==> config.mk <==
export PLATFORM = asap7
export DESIGN_NAME = pipe_stage_ctrl_flat
export DESIGN_NICKNAME = d
export VERILOG_FILES = /design/src/rtl/pipe_stage_ctrl_if.sv /design/src/rtl/pipe_stage_ctrl.sv /design/src/flat_wrapper.sv
export SDC_FILE = /design/constraint.sdc
export NUM_CORES = 1
export LEC_CHECK = 0
export BUFFER_PORTS_ARGS = -buffer_cell BUFx3_ASAP7_75t_R
export CORE_ASPECT_RATIO = 0.6
export CORE_UTILIZATION = 35
export CORNER = BC
export DETAILED_ROUTE_END_ITERATION = 8
export PLACE_DENSITY_LB_ADDON = 0.08
export SETUP_SLACK_MARGIN = 50.0
export SYNTH_ARGS = -nofsm -noshare
export SYNTH_HDL_FRONTEND = slang
export SYNTH_SLANG_ARGS = --single-unit
==> constraint.sdc <==
# times in ps, capacitances in fF
create_clock -name clk -period 380 [get_ports clk]
set_input_delay 76 -clock clk [delete_from_list [all_inputs] [get_ports clk]]
set_output_delay 76 -clock clk [all_outputs]
set_load 1 [all_outputs]
==> src/rtl/pipe_stage_ctrl_if.sv <==
// Handshake, control and observation bundle for pipe_stage_ctrl.
// master drives the instruction stream and per-stage requests; slave is the pipeline controller.
interface pipe_stage_ctrl_if #(
    parameter int unsigned STAGES = 4,
    parameter int unsigned DATA_W = 64,
    parameter int unsigned REG_AW = 3
);
    logic                       in_valid;
    logic [DATA_W-1:0]          in_data;
    logic [REG_AW-1:0]          in_dst;
    logic                       in_wen;
    logic                       in_ready;
    logic [STAGES-1:0]          stall_req;
    logic [STAGES-1:0]          flush_req;
    logic [STAGES-1:0]          stage_valid;
    logic [STAGES*DATA_W-1:0]   stage_data;
    logic                       out_valid;
    logic [DATA_W-1:0]          out_data;
    logic [REG_AW-1:0]          src_a;
    logic [REG_AW-1:0]          src_b;
    logic [STAGES-1:0]          fwd_a_sel;
    logic [STAGES-1:0]          fwd_b_sel;

    modport master (
        output in_valid, in_data, in_dst, in_wen, stall_req, flush_req, src_a, src_b,
        input  in_ready, stage_valid, stage_data, out_valid, out_data, fwd_a_sel, fwd_b_sel
    );

    modport slave (
        input  in_valid, in_data, in_dst, in_wen, stall_req, flush_req, src_a, src_b,
        output in_ready, stage_valid, stage_data, out_valid, out_data, fwd_a_sel, fwd_b_sel
    );
endinterface

==> src/rtl/pipe_stage_ctrl.sv <==
// Pipeline-register chain with centralised stall, bubble, flush and forwarding lookup.
// Optional PIPE_STAGE_CTRL_PERF_EN adds saturating stall/flush event counters.
module pipe_stage_ctrl #(
    parameter int unsigned       STAGES = 4,
    parameter int unsigned       DATA_W = 64,
    parameter int unsigned       REG_AW = 3,
    parameter logic [DATA_W-1:0] BUBBLE = '0
) (
    input  logic              clk,
    input  logic              rst,
    pipe_stage_ctrl_if.slave  bus
`ifdef PIPE_STAGE_CTRL_PERF_EN
    ,
    output logic [31:0]       perf_stall_cnt,
    output logic [31:0]       perf_flush_cnt
`endif
);

    typedef struct packed {
        logic              valid;
        logic              wen;
        logic [REG_AW-1:0] dst;
        logic [DATA_W-1:0] data;
    } stage_t;

    localparam stage_t EMPTY = '{valid: 1'b0, wen: 1'b0, dst: '0, data: BUBBLE};

    stage_t            st_q [STAGES];
    stage_t            st_d [STAGES];
    stage_t            prev [STAGES];
    logic [STAGES-1:0] hold;
    logic [STAGES-1:0] kill;
    logic [STAGES-1:0] stall_prev;
    logic [STAGES-1:0] valid_vec;

    // A stall freezes itself and everything younger; a flush kills everything younger.
    always_comb begin
        hold = '0;
        kill = '0;
        for (int k = 0; k < STAGES; k++) begin
            for (int j = k; j < STAGES; j++)
                hold[k] = hold[k] | bus.stall_req[j];
            for (int j = k + 1; j < STAGES; j++)
                kill[k] = kill[k] | bus.flush_req[j];
        end
    end

    assign stall_prev = {bus.stall_req[STAGES-2:0], 1'b0};

    // Upstream source for each stage; an idle input slot enters as a bubble.
    always_comb begin
        for (int k = 0; k < STAGES; k++)
            prev[k] = EMPTY;
        if (bus.in_valid)
            prev[0] = '{valid: 1'b1, wen: bus.in_wen, dst: bus.in_dst, data: bus.in_data};
        for (int k = 1; k < STAGES; k++)
            prev[k] = st_q[k-1];
    end

    always_comb begin
        for (int k = 0; k < STAGES; k++) begin
            st_d[k] = prev[k];
            if (kill[k])
                st_d[k] = EMPTY;
            else if (hold[k])
                st_d[k] = st_q[k];
            else if (stall_prev[k])
                st_d[k] = EMPTY;
        end
    end

    always_ff @(posedge clk or negedge rst) begin
        if (!rst) begin
            for (int k = 0; k < STAGES; k++)
                st_q[k] <= EMPTY;
        end else begin
            for (int k = 0; k < STAGES; k++)
                st_q[k] <= st_d[k];
        end
    end

    always_comb begin
        valid_vec      = '0;
        bus.stage_data = '0;
        for (int k = 0; k < STAGES; k++) begin
            valid_vec[k]                           = st_q[k].valid;
            bus.stage_data[k*DATA_W +: DATA_W]     = st_q[k].data;
        end
    end

    assign bus.stage_valid = valid_vec;
    assign bus.out_valid   = st_q[STAGES-1].valid;
    assign bus.out_data    = st_q[STAGES-1].data;
    assign bus.in_ready    = ~hold[0] | kill[0];

    // Scan oldest to youngest so the youngest match is the one left standing.
    always_comb begin
        bus.fwd_a_sel = '0;
        bus.fwd_b_sel = '0;
        for (int k = STAGES - 1; k >= 0; k--) begin
            if (st_q[k].valid && st_q[k].wen && (st_q[k].dst == bus.src_a))
                bus.fwd_a_sel = STAGES'(1) << k;
            if (st_q[k].valid && st_q[k].wen && (st_q[k].dst == bus.src_b))
                bus.fwd_b_sel = STAGES'(1) << k;
        end
    end

`ifdef PIPE_STAGE_CTRL_PERF_EN
    always_ff @(posedge clk or negedge rst) begin
        if (!rst) begin
            perf_stall_cnt <= '0;
            perf_flush_cnt <= '0;
        end else begin
            if ((|bus.stall_req) && (perf_stall_cnt != 32'hFFFF_FFFF))
                perf_stall_cnt <= perf_stall_cnt + 32'd1;
            if ((|(kill & valid_vec)) && (perf_flush_cnt != 32'hFFFF_FFFF))
                perf_flush_cnt <= perf_flush_cnt + 32'd1;
        end
    end
`endif

endmodule
==> src/flat_wrapper.sv <==
// flat-port wrapper written by rule: the top's interface ports become plain ports
module pipe_stage_ctrl_flat 
#(
    parameter int unsigned       STAGES = 4,
    parameter int unsigned       DATA_W = 64,
    parameter int unsigned       REG_AW = 3,
    parameter logic [DATA_W-1:0] BUBBLE = '0
)
  (clk, rst, bus_in_valid, bus_in_data, bus_in_dst, bus_in_wen, bus_stall_req, bus_flush_req, bus_src_a, bus_src_b, bus_in_ready, bus_stage_valid, bus_stage_data, bus_out_valid, bus_out_data, bus_fwd_a_sel, bus_fwd_b_sel);
  pipe_stage_ctrl_if #(.STAGES(STAGES), .DATA_W(DATA_W), .REG_AW(REG_AW)) bus_i ();
  input  logic clk;
  input  logic rst;
  input wire logic [$bits(bus_i.in_valid)-1:0] bus_in_valid;
  input wire logic [$bits(bus_i.in_data)-1:0] bus_in_data;
  input wire logic [$bits(bus_i.in_dst)-1:0] bus_in_dst;
  input wire logic [$bits(bus_i.in_wen)-1:0] bus_in_wen;
  input wire logic [$bits(bus_i.stall_req)-1:0] bus_stall_req;
  input wire logic [$bits(bus_i.flush_req)-1:0] bus_flush_req;
  input wire logic [$bits(bus_i.src_a)-1:0] bus_src_a;
  input wire logic [$bits(bus_i.src_b)-1:0] bus_src_b;
  output wire logic [$bits(bus_i.in_ready)-1:0] bus_in_ready;
  output wire logic [$bits(bus_i.stage_valid)-1:0] bus_stage_valid;
  output wire logic [$bits(bus_i.stage_data)-1:0] bus_stage_data;
  output wire logic [$bits(bus_i.out_valid)-1:0] bus_out_valid;
  output wire logic [$bits(bus_i.out_data)-1:0] bus_out_data;
  output wire logic [$bits(bus_i.fwd_a_sel)-1:0] bus_fwd_a_sel;
  output wire logic [$bits(bus_i.fwd_b_sel)-1:0] bus_fwd_b_sel;
  assign bus_i.in_valid = bus_in_valid;
  assign bus_i.in_data = bus_in_data;
  assign bus_i.in_dst = bus_in_dst;
  assign bus_i.in_wen = bus_in_wen;
  assign bus_i.stall_req = bus_stall_req;
  assign bus_i.flush_req = bus_flush_req;
  assign bus_i.src_a = bus_src_a;
  assign bus_i.src_b = bus_src_b;
  assign bus_in_ready = bus_i.in_ready;
  assign bus_stage_valid = bus_i.stage_valid;
  assign bus_stage_data = bus_i.stage_data;
  assign bus_out_valid = bus_i.out_valid;
  assign bus_out_data = bus_i.out_data;
  assign bus_fwd_a_sel = bus_i.fwd_a_sel;
  assign bus_fwd_b_sel = bus_i.fwd_b_sel;
  pipe_stage_ctrl #(.STAGES(STAGES), .DATA_W(DATA_W), .REG_AW(REG_AW), .BUBBLE(BUBBLE)) u_core (.clk(clk), .rst(rst), .bus(bus_i));
endmodule
; After elaboration in Yosys (flattened, before gate mapping)
; Index checks and enable logic that the tools add are counted.
[word_totals]
wordCells = 68
reg_bits = 276
out_inout_bits = 334
[op_classes]
n_eq_ne = 11
n_reduce_logical = 12
n_bitwise = 11
mux = 18
[op_table]
columns = operator, n
row1 = 69-bit two-way mux, 10
row2 = 4-bit two-way mux, 8
row3 = 3-bit == test, 8
row4 = 1-bit logical AND, 12
row5 = 1-bit bitwise OR, 10
row6 = 2-bit inequality test (second input constant), 3
row7 = 1-bit inverter, 1

; Logic depth before layout (Yosys ltp)
; Gate-level depths: netlist (run 1).
[depth]
ltp_word = 6
depth_mapped = 7

; Least setup slack after synthesis (run 1)
; No wires, ideal clock.
[synth_timing]
kind = in2out
from = input port bus_stall_req[3]
to = output port bus_in_ready
arrival_ps = 179.6
setup_slack_ps = 124.4
path_stages = 5
n_path_buf = 2
path_cell_list = BUFx3 -> OR4x1 -> AND3x1 -> BUFx2 -> INVx1
[synth_between]
elab_chain_len = 3
[synth_lines]
columns = element, line_no
row1 = from (decl), flat_wrapper.sv:17  ; input wire logic [$bits(bus_i.stall_req)-1:0] bus_stall_req;
row2 = 1-bit bitwise OR, pipe_stage_ctrl.sv:42  ; hold[k] = hold[k] | bus.stall_req[j];
row3 = 1-bit inverter, pipe_stage_ctrl.sv:94  ; assign bus.in_ready = ~hold[0] | kill[0];
row4 = 1-bit bitwise OR, pipe_stage_ctrl.sv:94
row5 = to (decl), flat_wrapper.sv:21  ; output wire logic [$bits(bus_i.in_ready)-1:0] bus_in_ready;
; Every way passes these cells.

; Worst setup path after layout (run 1)
[layout_timing]
from = register u_core.st_q (netlist bit u_core.prev[204])
to = output port bus_fwd_b_sel[1]
[layout_between]
elab_chain_len = 3
[layout_lines]
columns = element, line_no
row1 = from (decl), pipe_stage_ctrl.sv:28  ; stage_t st_q [STAGES];
row2 = "from (signal, indexed assignment)", pipe_stage_ctrl.sv:78  ; st_q[k] <= st_d[k];
row3 = 3-bit == test, pipe_stage_ctrl.sv:103  ; if (st_q[k].valid && st_q[k].wen && (st_q[k].dst == bus.src_b))
row4 = 1-bit logical AND, pipe_stage_ctrl.sv:103
row5 = 4-bit two-way mux, pipe_stage_ctrl.sv:103
row6 = to (decl), flat_wrapper.sv:27  ; output wire logic [$bits(bus_i.fwd_b_sel)-1:0] bus_fwd_b_sel;
; Every way passes these cells.

==> results of run 1 <==
[per-layer routing]
metal / vias to the layer above / GRT usage [%] / routed length (µm)
M1: 4374 / - / -
M2: 7149 / 20.0 / 1930
M3: 691 / 16.7 / 2270
M4: 340 / 2.29 / 301
M5: 0 / 3.08 / 342
M6: 0 / 0 / 0
M7: - / 0 / 0
[per-stage QoR]
| stage | hold slack [ps] | util [%] |
|---|---|---|
| after floorplan | 36.9 | - |
| after global placement | 37.8 | 40.5 |
| after detailed placement | 38.0 | 40.5 |
| after CTS | 13.0 | 41.7 |
| after global routing | 7.11 | 41.7 |
| final | 8.94 | 41.7 |
[worst paths after layout]
check / depth (start not counted) / endpoint / slack, ps / startpoint
max: 5 / bus_fwd_b_sel[1] / 72 / u_core.prev[204]
min: 1 / u_core.bus.out_data[62] / 9 / rst
max reg2reg: 2 / u_core.st_q[65] / 265 / u_core.prev[65]
min reg2reg: 1 / u_core.bus.stage_data[127] / 33 / u_core.bus.stage_data[63]
max in group asynchronous: 2 / u_core.bus.stage_data[108] / 195 / rst
min in group clk: 2 / u_core.bus.stage_data[28] / 16 / bus_in_data[28]
[cell usage in the layout (no fill, tap or decap), drive strengths merged, types with 6 or more instances in the layout]
master | Yosys | final
XNOR2 | 18 | 18
INV | 271 | 274
OAI21 | 69 | 69
TIEHI | 1 | 276
OR3 | 72 | 72
DFFASRHQN | 276 | 276
OR5 | 6 | 6
AND4 | 6 | 6
XOR2 | 12 | 12
AO22 | 68 | 68
BUF | 395 | 466
OAI22 | 138 | 138
[kinds of logic after synthesis]
family / Yosys count / share of synthesized area, %
AO/OA/AOI/OAI: 277 / 18.9
buffers and inverters: 666 / 21.0
AND/OR/NAND/NOR: 96 / 4.44
XOR/XNOR: 30 / 2.44
other: 1 / 0.0222
flip-flops: 276 / 53.2
[cell type report]
type                            instances  area (µm²)  area share [%]
Timing Repair Buffer                  442        39.3            17.1
Tie cell                              276        12.1            5.24
Tap cell                              168        4.90            2.13
Clock inverter                          4       0.627           0.272
Inverter                              271        11.9            5.15
Multi-Input combinational cell        403        50.9            22.1
Clock buffer                           24        6.15            2.67
Sequential cell                       276         105            45.4
[where the power goes]
part / switching [W] / internal (W)
Combinational: 0.000105 / 0.0000407
Sequential: 0.000000622 / 0.000588
Clock: 0.000399 / 0.000458
[worst reg2reg max path: stages (launching register included)]
cell         delay, ps
DFFASRHQNx1         62
OR3x1               32
OAI21x1              7
[flip-flops by register name (all words and copies together), names as in the netlist]
signal                  count
u_core.bus.out_data        64
u_core.bus.out_valid        1
u_core.prev                12
u_core.bus.stage_valid      3
u_core.st_q                 4
u_core.bus.stage_data     192
==> flow_summary.ini, run 1 <==
[global_routing]
grt_max_degree = 88
grt_pass1_vias = 11700
grt_util_all_layers_pct = 8.54
overflow = 0
grt_pass1_wl_um = 7100

[power_and_ir_drop]
power_density_nw_per_um2 = 6910
leakage_nw = 108
power.total_w = 0.00159
peakVddDrop_mv = 3.53

[floorplanning]
io_pins = 419
die_y_um = 20.4
start_util_pct = 35.6
dieArea_um2 = 664
std_cell_rows = 67
die_x_um = 32.6
core_um2 = 553

[critical_path]
crit_required_ps = 304
worst_ep_arrival_time_ps = 232
cp_slowest_cell = DFFASRHQNx1
worstPathCellList = XNOR2x2 -> OR5x1 -> INVx1 -> NOR2x1 -> BUFx3
cp_slowest_stage_delay_ps = 57
path_buf_inv = 2
critPathKind = reg -> out
timing.critical_path.fanout_max = 4
end_kind = output port
critical-path-top-delay-family = flip-flops
start_kind = register

[synth]
yosysTopAreaCell = DFFASRHQNx1
yosys.cell_types.count = 22
synth_area_um2 = 197
async_reset_ff_share_pct = 100
synth_warnings = 1
synth.ff_latch_count = 276
yosysMostFrequentCell = BUFx2
ys.flop_type = DFFASRHQNx1
synthCells = 1346
ys_seq_area_share_pct = 53.2
postSynthAreaPerCell_um2 = 0.146
synth.top_cell.area_share_pct = 53.2
synthTopCellsByArea = DFFASRHQNx1, BUFx2, OAI22x1, INVx1, AO22x1
synth_common_cells = BUFx2, DFFASRHQNx1, INVx1

[cts]
postCtsSetupBuffers = 0
htree_levels = 1
cts_tree = done
cts_made_buffers = 16
hold_buffers = 0
clock_latency_ps = 66
clkTransAtPathRegs_ps = 14
cts-resized-gates = 0
cts_max_path_buffers = 3
cts_root_buffer = BUFx8
cts_sinks = 276

[timing]
rsz0062_at_grt = no
worstMarginPinSlew_ps = 298
setup_slack_ps = 72.5
timing_max_transition_violations_final = 0
setup_violations = 0
timing.fmax_ghz = 3.25
post-route-period-util_pct = 80.9
fin_setup_tns_ps = 0
min_period_ps = 308
finClkSkew_ps = 6.53
slew-limit-headroom_pct = 7.00
hold_viol_final = 0

[place]
hpwl_um = 3560
dpl-instance-area_um2 = 224
gp_congestion = 0.558
dp_slack_ps = 108
port_buffers = 417
dp_cells = 1836

[finish]
final_cells = 1864
layout-drive-gt1-share_pct = 29.8
antenna_cells = 0
syn_to_final_growth_pct = 17.1
final_nets = 1771
stdcell_area_um2 = 230
n_fill_cell = 2846

[outcome]
outcome = completed

[routing]
ant_nets = 0
drc = 0
wl_per_cell_um = 2.60
drt-pass1-iter-count = 4
vias = 12600
via_per_inst = 6.73
finalWirelength_um = 4840
drtIter0Drc = 325

[run]
cap_violations = 0

[min_path]
hp-class = in -> async
No activity file was read; power rests on OpenSTA's default activity.
==> inputs of run 2 (changes only) <==
Settings changed: ABC_AREA set to 1.
Clock period 380 ps to 251 ps, I/O delays scaled along.
==> run 2 against run 1 <==
  * The run now ends with negative setup slack unresolved
  * Cell area grew 9.2%
  * Critical path type unchanged
  * Utilization grew 0.20 points
  * Largest power group unchanged
  * Register-to-register slack lost 140 ps
  * Worst hold slack lost 3.6 ps
==> flow_summary.ini, run 2 <==
[critical_path]
critPathKind = reg -> out
reg2reg_from = u_core.prev[203]
end_kind = output port
path_buf_inv = 1
timing.critical_path.fanout_max = 4
cp_slowest_cell = DFFASRHQNx1
worst_ep_arrival_time_ps = 207
ff2ff_path_depth = 4
start_kind = register
critical-path-top-delay-family = flip-flops
cp_slowest_stage_delay_ps = 54
r2r_setup_slack_ps = 127
worstPathCellList = XNOR2x2 -> NOR2x1 -> NAND2x1 -> NAND2x1 -> NOR2x1 -> BUFx3
worstReg2RegEnd = u_core.prev[134]
crit_required_ps = 201

[timing]
hold_slack_ps = 5.30
finClkSkew_ps = 6.29
timing_max_transition_violations_final = 0
slew-limit-headroom_pct = 57.0
hold_viol_final = 0
rsz0062_at_grt = yes
setup_slack_ps = -5.86
worstMarginPinSlew_ps = 138
min_period_ps = 257
setup_violations = 5
post-route-period-util_pct = 102
timing.fmax_ghz = 3.89

[routing]
highest_layer = M6
drt-pass1-iter-count = 4
drtIter0Drc = 229
finalWirelength_um = 5370
dr_wl_m3_um = 2490
via_per_inst = 6.67
wl_per_cell_um = 2.57
m4_length_um = 452
vias = 14000
ant_nets = 0
drc = 0
m2_length_um = 2160

[global_routing]
grt_pass1_wl_um = 7850
overflow = 0
grt_pass1_vias = 12700
grt_max_degree = 104
grt_util_all_layers_pct = 8.77

[finish]
final_common_cell = BUFx3
layout-drive-gt1-share_pct = 32.8
final_nets = 1992
largest_reg_flops = 192
final_cell_mix = BUFx3, INVx1, DFFASRHQNx1, TIEHIx1, AO22x1
syn_to_final_growth_pct = 18.0
postLayoutCoreUtil_pct = 41.9
antenna_cells = 0

[min_path]
hold_depth = 4
hp-class = in -> reg
min_to = u_core.bus.stage_data[14]
min_from = bus_in_data[14]

[synth]
synthCells = 1527
synthTopCellsByArea = DFFASRHQNx1, BUFx2, AO22x1, INVx1, NAND3x1
ys.flop_type = DFFASRHQNx1
async_reset_ff_share_pct = 100
ys_seq_area_share_pct = 49.0
yosys.cell_types.count = 21
yosysMostFrequentCell = BUFx2
synth.top_cell.area_share_pct = 49.0
synth_common_cells = BUFx2, INVx1, DFFASRHQNx1
yosysTopAreaCell = DFFASRHQNx1
synth.ff_latch_count = 276
synth_warnings = 1
synth_area_um2 = 213
postSynthAreaPerCell_um2 = 0.140

[outcome]
violations = negative setup slack
outcome = finished with violations

[run]
cap_violations = 0

[place]
port_buffers = 417
hpwl_um = 3750
gp_congestion = 0.541

[floorplanning]
core_um2 = 601
dieArea_um2 = 716
die_y_um = 21.1
start_util_pct = 35.5
die_x_um = 33.9
io_pins = 419
std_cell_rows = 70

[power_and_ir_drop]
leakage_nw = 128
p_comb_share_pct = 11.3
p_clk_share_pct = 52.2
p_int_w = 0.00166
p_sw_share_pct = 32.9
power_density_nw_per_um2 = 9820
p_sw_w = 0.000813
p_seq_share_pct = 36.5
peakVddDrop_mv = 5.68

[cts]
clock_latency_ps = 66
cts_root_buffer = BUFx8
cts_sinks = 276
cts_made_buffers = 16
cts_tree = done
clkTransAtPathRegs_ps = 17
cts_max_path_buffers = 3
htree_levels = 1
==> run 2: cell types whose count changed in the layout (fill, tap and decap cells not counted), moves of 7 or more <==
cell | before | now
AO22x1 | 68 | 207
BUFx3 | 430 | 443
INVx1 | 270 | 277
BUFx2 | 2 | 38
AND4x1 | 6 | 35
NAND2x1 | 0 | 89
OAI22x1 | 138 | 0
XOR2x2 | 12 | 3
NOR2x1 | 5 | 25
OR3x1 | 71 | 0
AND2x2 | 0 | 72
NAND3x1 | 0 | 69
OAI21x1 | 69 | 34
==> run 2: worst reg2reg max path, stage delays in order (launching register included) <==
cell,delay [ps]
DFFASRHQNx1,50
BUFx3,19
INVx1,9
AND2x2,16
AO22x1,17
==> run 2: routing by layer <==
metal | vias up | global-route usage (%)
M3 | 802 | 16.8
M4 | 310 | 3.09
M6 | 0 | 0
M2 | 7880 | 20.7
M7 | - | 0
M1 | 4973 | -
M5 | 2 | 2.51
==> run 2: cell type report <==
cell class	instances	area, µm²
Fill cell	3083	349
Tie cell	276	12.1
Timing Repair Buffer	494	44.1
Tap cell	176	5.13
Multi-Input combinational cell	562	66.8
Clock inverter	4	0.642
Clock buffer	24	5.99
Sequential cell	276	105
Inverter	281	12.4
==> run 2: per-stage QoR <==
| step | setup TNS [ps] | instances | setup WS [ps] | total power (W) | area (µm²) |
|---|---|---|---|---|---|
| CTS | -59.7 | 2088 | -14.1 | 0.00250 | 251 |
| global route | -81.0 | 2093 | -15.1 | 0.00256 | 252 |
| floorplan | 0 | 1802 | 50.3 | 0.00108 | 225 |
| detailed placement | 0 | 2021 | 22.6 | 0.00119 | 241 |
| finish | -21.5 | 2093 | -5.86 | 0.00247 | 252 |
| global placement | 0 | 2021 | 24.0 | 0.00119 | 241 |
==> run 2: kinds of logic after synthesis <==
logic type	Yosys count	synth area share [%]
buf+inv	688	19.7
simple gates	301	15.1
flops	276	49.0
compound gates	241	14.6
xor+xnor	20	1.50
other cells	1	0.0205
==> run 2: power groups by stage <==
stage / Clock [W] / Sequential (W) / Combinational (W)
5_1_grt: 0.00136 / 0.000901 / 0.000298
4_1_cts: 0.00131 / 0.000904 / 0.000280
3_5_place_dp: 0 / 0.000927 / 0.000267
2_1_floorplan: 0 / 0.000927 / 0.000154
3_3_place_gp: 0 / 0.000927 / 0.000266
6_report: 0.00129 / 0.000902 / 0.000279
==> run 2: worst max path at each step <==
| stage | start | end | depth (start not counted) |
|---|---|---|---|
| 3_5_place_dp | bus_stall_req[3] | u_core.bus.stage_data[55] | 9 |
| 2_1_floorplan | bus_flush_req[3] | bus_in_ready | 5 |
| 3_3_place_gp | bus_stall_req[3] | u_core.bus.stage_data[58] | 9 |
| 6_report | u_core.prev[133] | bus_fwd_b_sel[2] | 6 |
| 4_1_cts | u_core.prev[133] | bus_fwd_b_sel[2] | 6 |
| 5_1_grt | u_core.prev[133] | bus_fwd_b_sel[2] | 6 |
==> run 2: repair_timing <==
action	CTS	global route
hold endpoints to repair	60	0
hold buffers	35	0
resized for setup	2	5
setup buffers	4	3
pin swaps	9	12
cloned	0	1
endpoints found under the setup margin	9	59
==> inputs of run 3 (changes only) <==
Clock period 251 ps to 310 ps, I/O delays scaled along.
==> run 3 against run 2 <==
  * The run ends with negative hold slack unresolved
  * Combinational power is 24% lower
  * Global-route usage decreased by 0.15 points
  * Wire length down 2.0%
  * Power shrank 21%
  * Largest power group unchanged
==> flow_summary.ini, run 3 (synthesis results as in run 2) <==
[timing]
timing.fmax_ghz = 3.75
fin_setup_tns_ps = 0
timing_max_transition_violations_final = 0
worstMarginPinSlew_ps = 177
min_period_ps = 267
hold_slack_ps = -1.81
rsz0062_at_grt = yes
slew-limit-headroom_pct = 44.8
post-route-period-util_pct = 86.1
finClkSkew_ps = 5.59
hold_viol_final = 2
setup_violations = 0

[floorplanning]
core_um2 = 601
start_util_pct = 35.5
die_y_um = 21.1
io_pins = 419
std_cell_rows = 70
dieArea_um2 = 716
die_x_um = 33.9

[run]
cap_violations = 0

[power_and_ir_drop]
p_comb_share_pct = 10.9
power.total_w = 0.00195
power_density_nw_per_um2 = 7880
peakVddDrop_mv = 4.83
p_sw_w = 0.000645
p_int_w = 0.00130
p_sw_share_pct = 33.1
p_clk_share_pct = 51.6
leakage_nw = 124
p_seq_share_pct = 37.5

[global_routing]
grt_max_degree = 104
m4_usage_pct = 3.55
m2_usage_pct = 20.0
top_usage_layer = M2
overflow = 0
use_m3_pct = 16.3
grt_pass1_vias = 12300
grt_pass1_wl_um = 7720
grt_util_all_layers_pct = 8.62

[cts]
clkTransAtPathRegs_ps = 13
cts_sinks = 276
htree_levels = 1
cts_max_path_buffers = 3
cts_tree = done
hold_buffers = 0
cts_root_buffer = BUFx8
clock_latency_ps = 68
cts_made_buffers = 16

[finish]
final_cells = 2049
final_common_cell = BUFx3
final_nets = 1949
layout-drive-gt1-share_pct = 31.0
syn_to_final_growth_pct = 15.9
final_cell_mix = BUFx3, INVx1, DFFASRHQNx1, TIEHIx1, AO22x1
antenna_cells = 0
largest_reg_flops = 192

[critical_path]
start_kind = register
worstPathCellList = XNOR2x2 -> NOR2x1 -> NAND2x1 -> NAND2x1 -> NOR2x1 -> BUFx3
r2r_setup_slack_ps = 173
end_kind = output port
cp_slowest_cell = DFFASRHQNx1
cp_slowest_stage_delay_ps = 53
critPathKind = reg -> out
reg2reg_from = u_core.prev[202]
ff2ff_path_depth = 5
crit_required_ps = 248
worst_ep_arrival_time_ps = 205
worstReg2RegEnd = u_core.prev[133]
timing.critical_path.fanout_max = 4

[routing]
ant_nets = 0
drc = 0
drtIter0Drc = 218
wl_per_cell_um = 2.57
finalWirelength_um = 5270
drt-pass1-iter-count = 2
vias = 13600
via_per_inst = 6.64

[place]
dp_cells = 2018
port_buffers = 417
hpwl_um = 3680
gp_congestion = 0.547

[outcome]
violations = negative hold slack
outcome = finished with violations

[min_path]
hp-class = in -> async
[run 3: worst max-delay path by stage]
stage | startpoint | end | cells past startpoint | slack, ps
6_report | u_core.prev[133] | bus_fwd_b_sel[2] | 6 | 43
5_1_grt | u_core.prev[133] | bus_fwd_b_sel[2] | 6 | 32
4_1_cts | u_core.prev[133] | bus_fwd_b_sel[2] | 6 | 34
3_5_place_dp | bus_flush_req[3] | u_core.bus.stage_data[19] | 6 | 60
3_3_place_gp | bus_flush_req[3] | u_core.bus.stage_data[58] | 6 | 63
2_1_floorplan | bus_flush_req[3] | bus_in_ready | 5 | 86
[run 3: critical path: cells and delay by family (launching register included)]
family	cells	cell delay, ps
buffers and inverters	1	14
AND/OR/NAND/NOR	4	41
flip-flops	1	53
XOR/XNOR	1	29
[run 3: final cells by class]
type	instances	area [µm²]
multi-input combinational	562	66.7
fill	3011	354
clock inverter	6	0.525
tie	276	12.1
timing repair buffer	451	40.3
clock buffer	21	5.57
tap	176	5.13
sequential	276	105
inverter	281	12.3
[run 3: power by group through the flow]
stage / clock (W) / combinational [W] / sequential, W
2_1_floorplan: 0 / 0.000125 / 0.000750
3_3_place_gp: 0 / 0.000213 / 0.000751
3_5_place_dp: 0 / 0.000213 / 0.000751
4_1_cts: 0.00102 / 0.000213 / 0.000732
5_1_grt: 0.00106 / 0.000226 / 0.000730
6_report: 0.00100 / 0.000212 / 0.000731
[run 3: what timing repair did]
item                                    CTS  global route
setup buffers                             3             1
pin swaps                                17             4
resized for setup                         1             1
endpoints found under the setup margin    8             8
[run 3: layer usage]
metal	vias up	wire length (µm)
M4	315	491
M7	-	0
M6	0	1
M1	4887	-
M5	2	293
M2	7635	2080
M3	773	2400
[run 3: metrics by stage]
step                      worst slack (ps)  instance area (µm²)  utilization [%]
final                                 43.1                  247             41.1
after global routing                  31.9                  247             41.1
after CTS                             33.7                  247             41.1
after detailed placement              60.2                  241             40.1
after global placement                63.3                  241             40.1
after floorplan                       85.7                  225                -
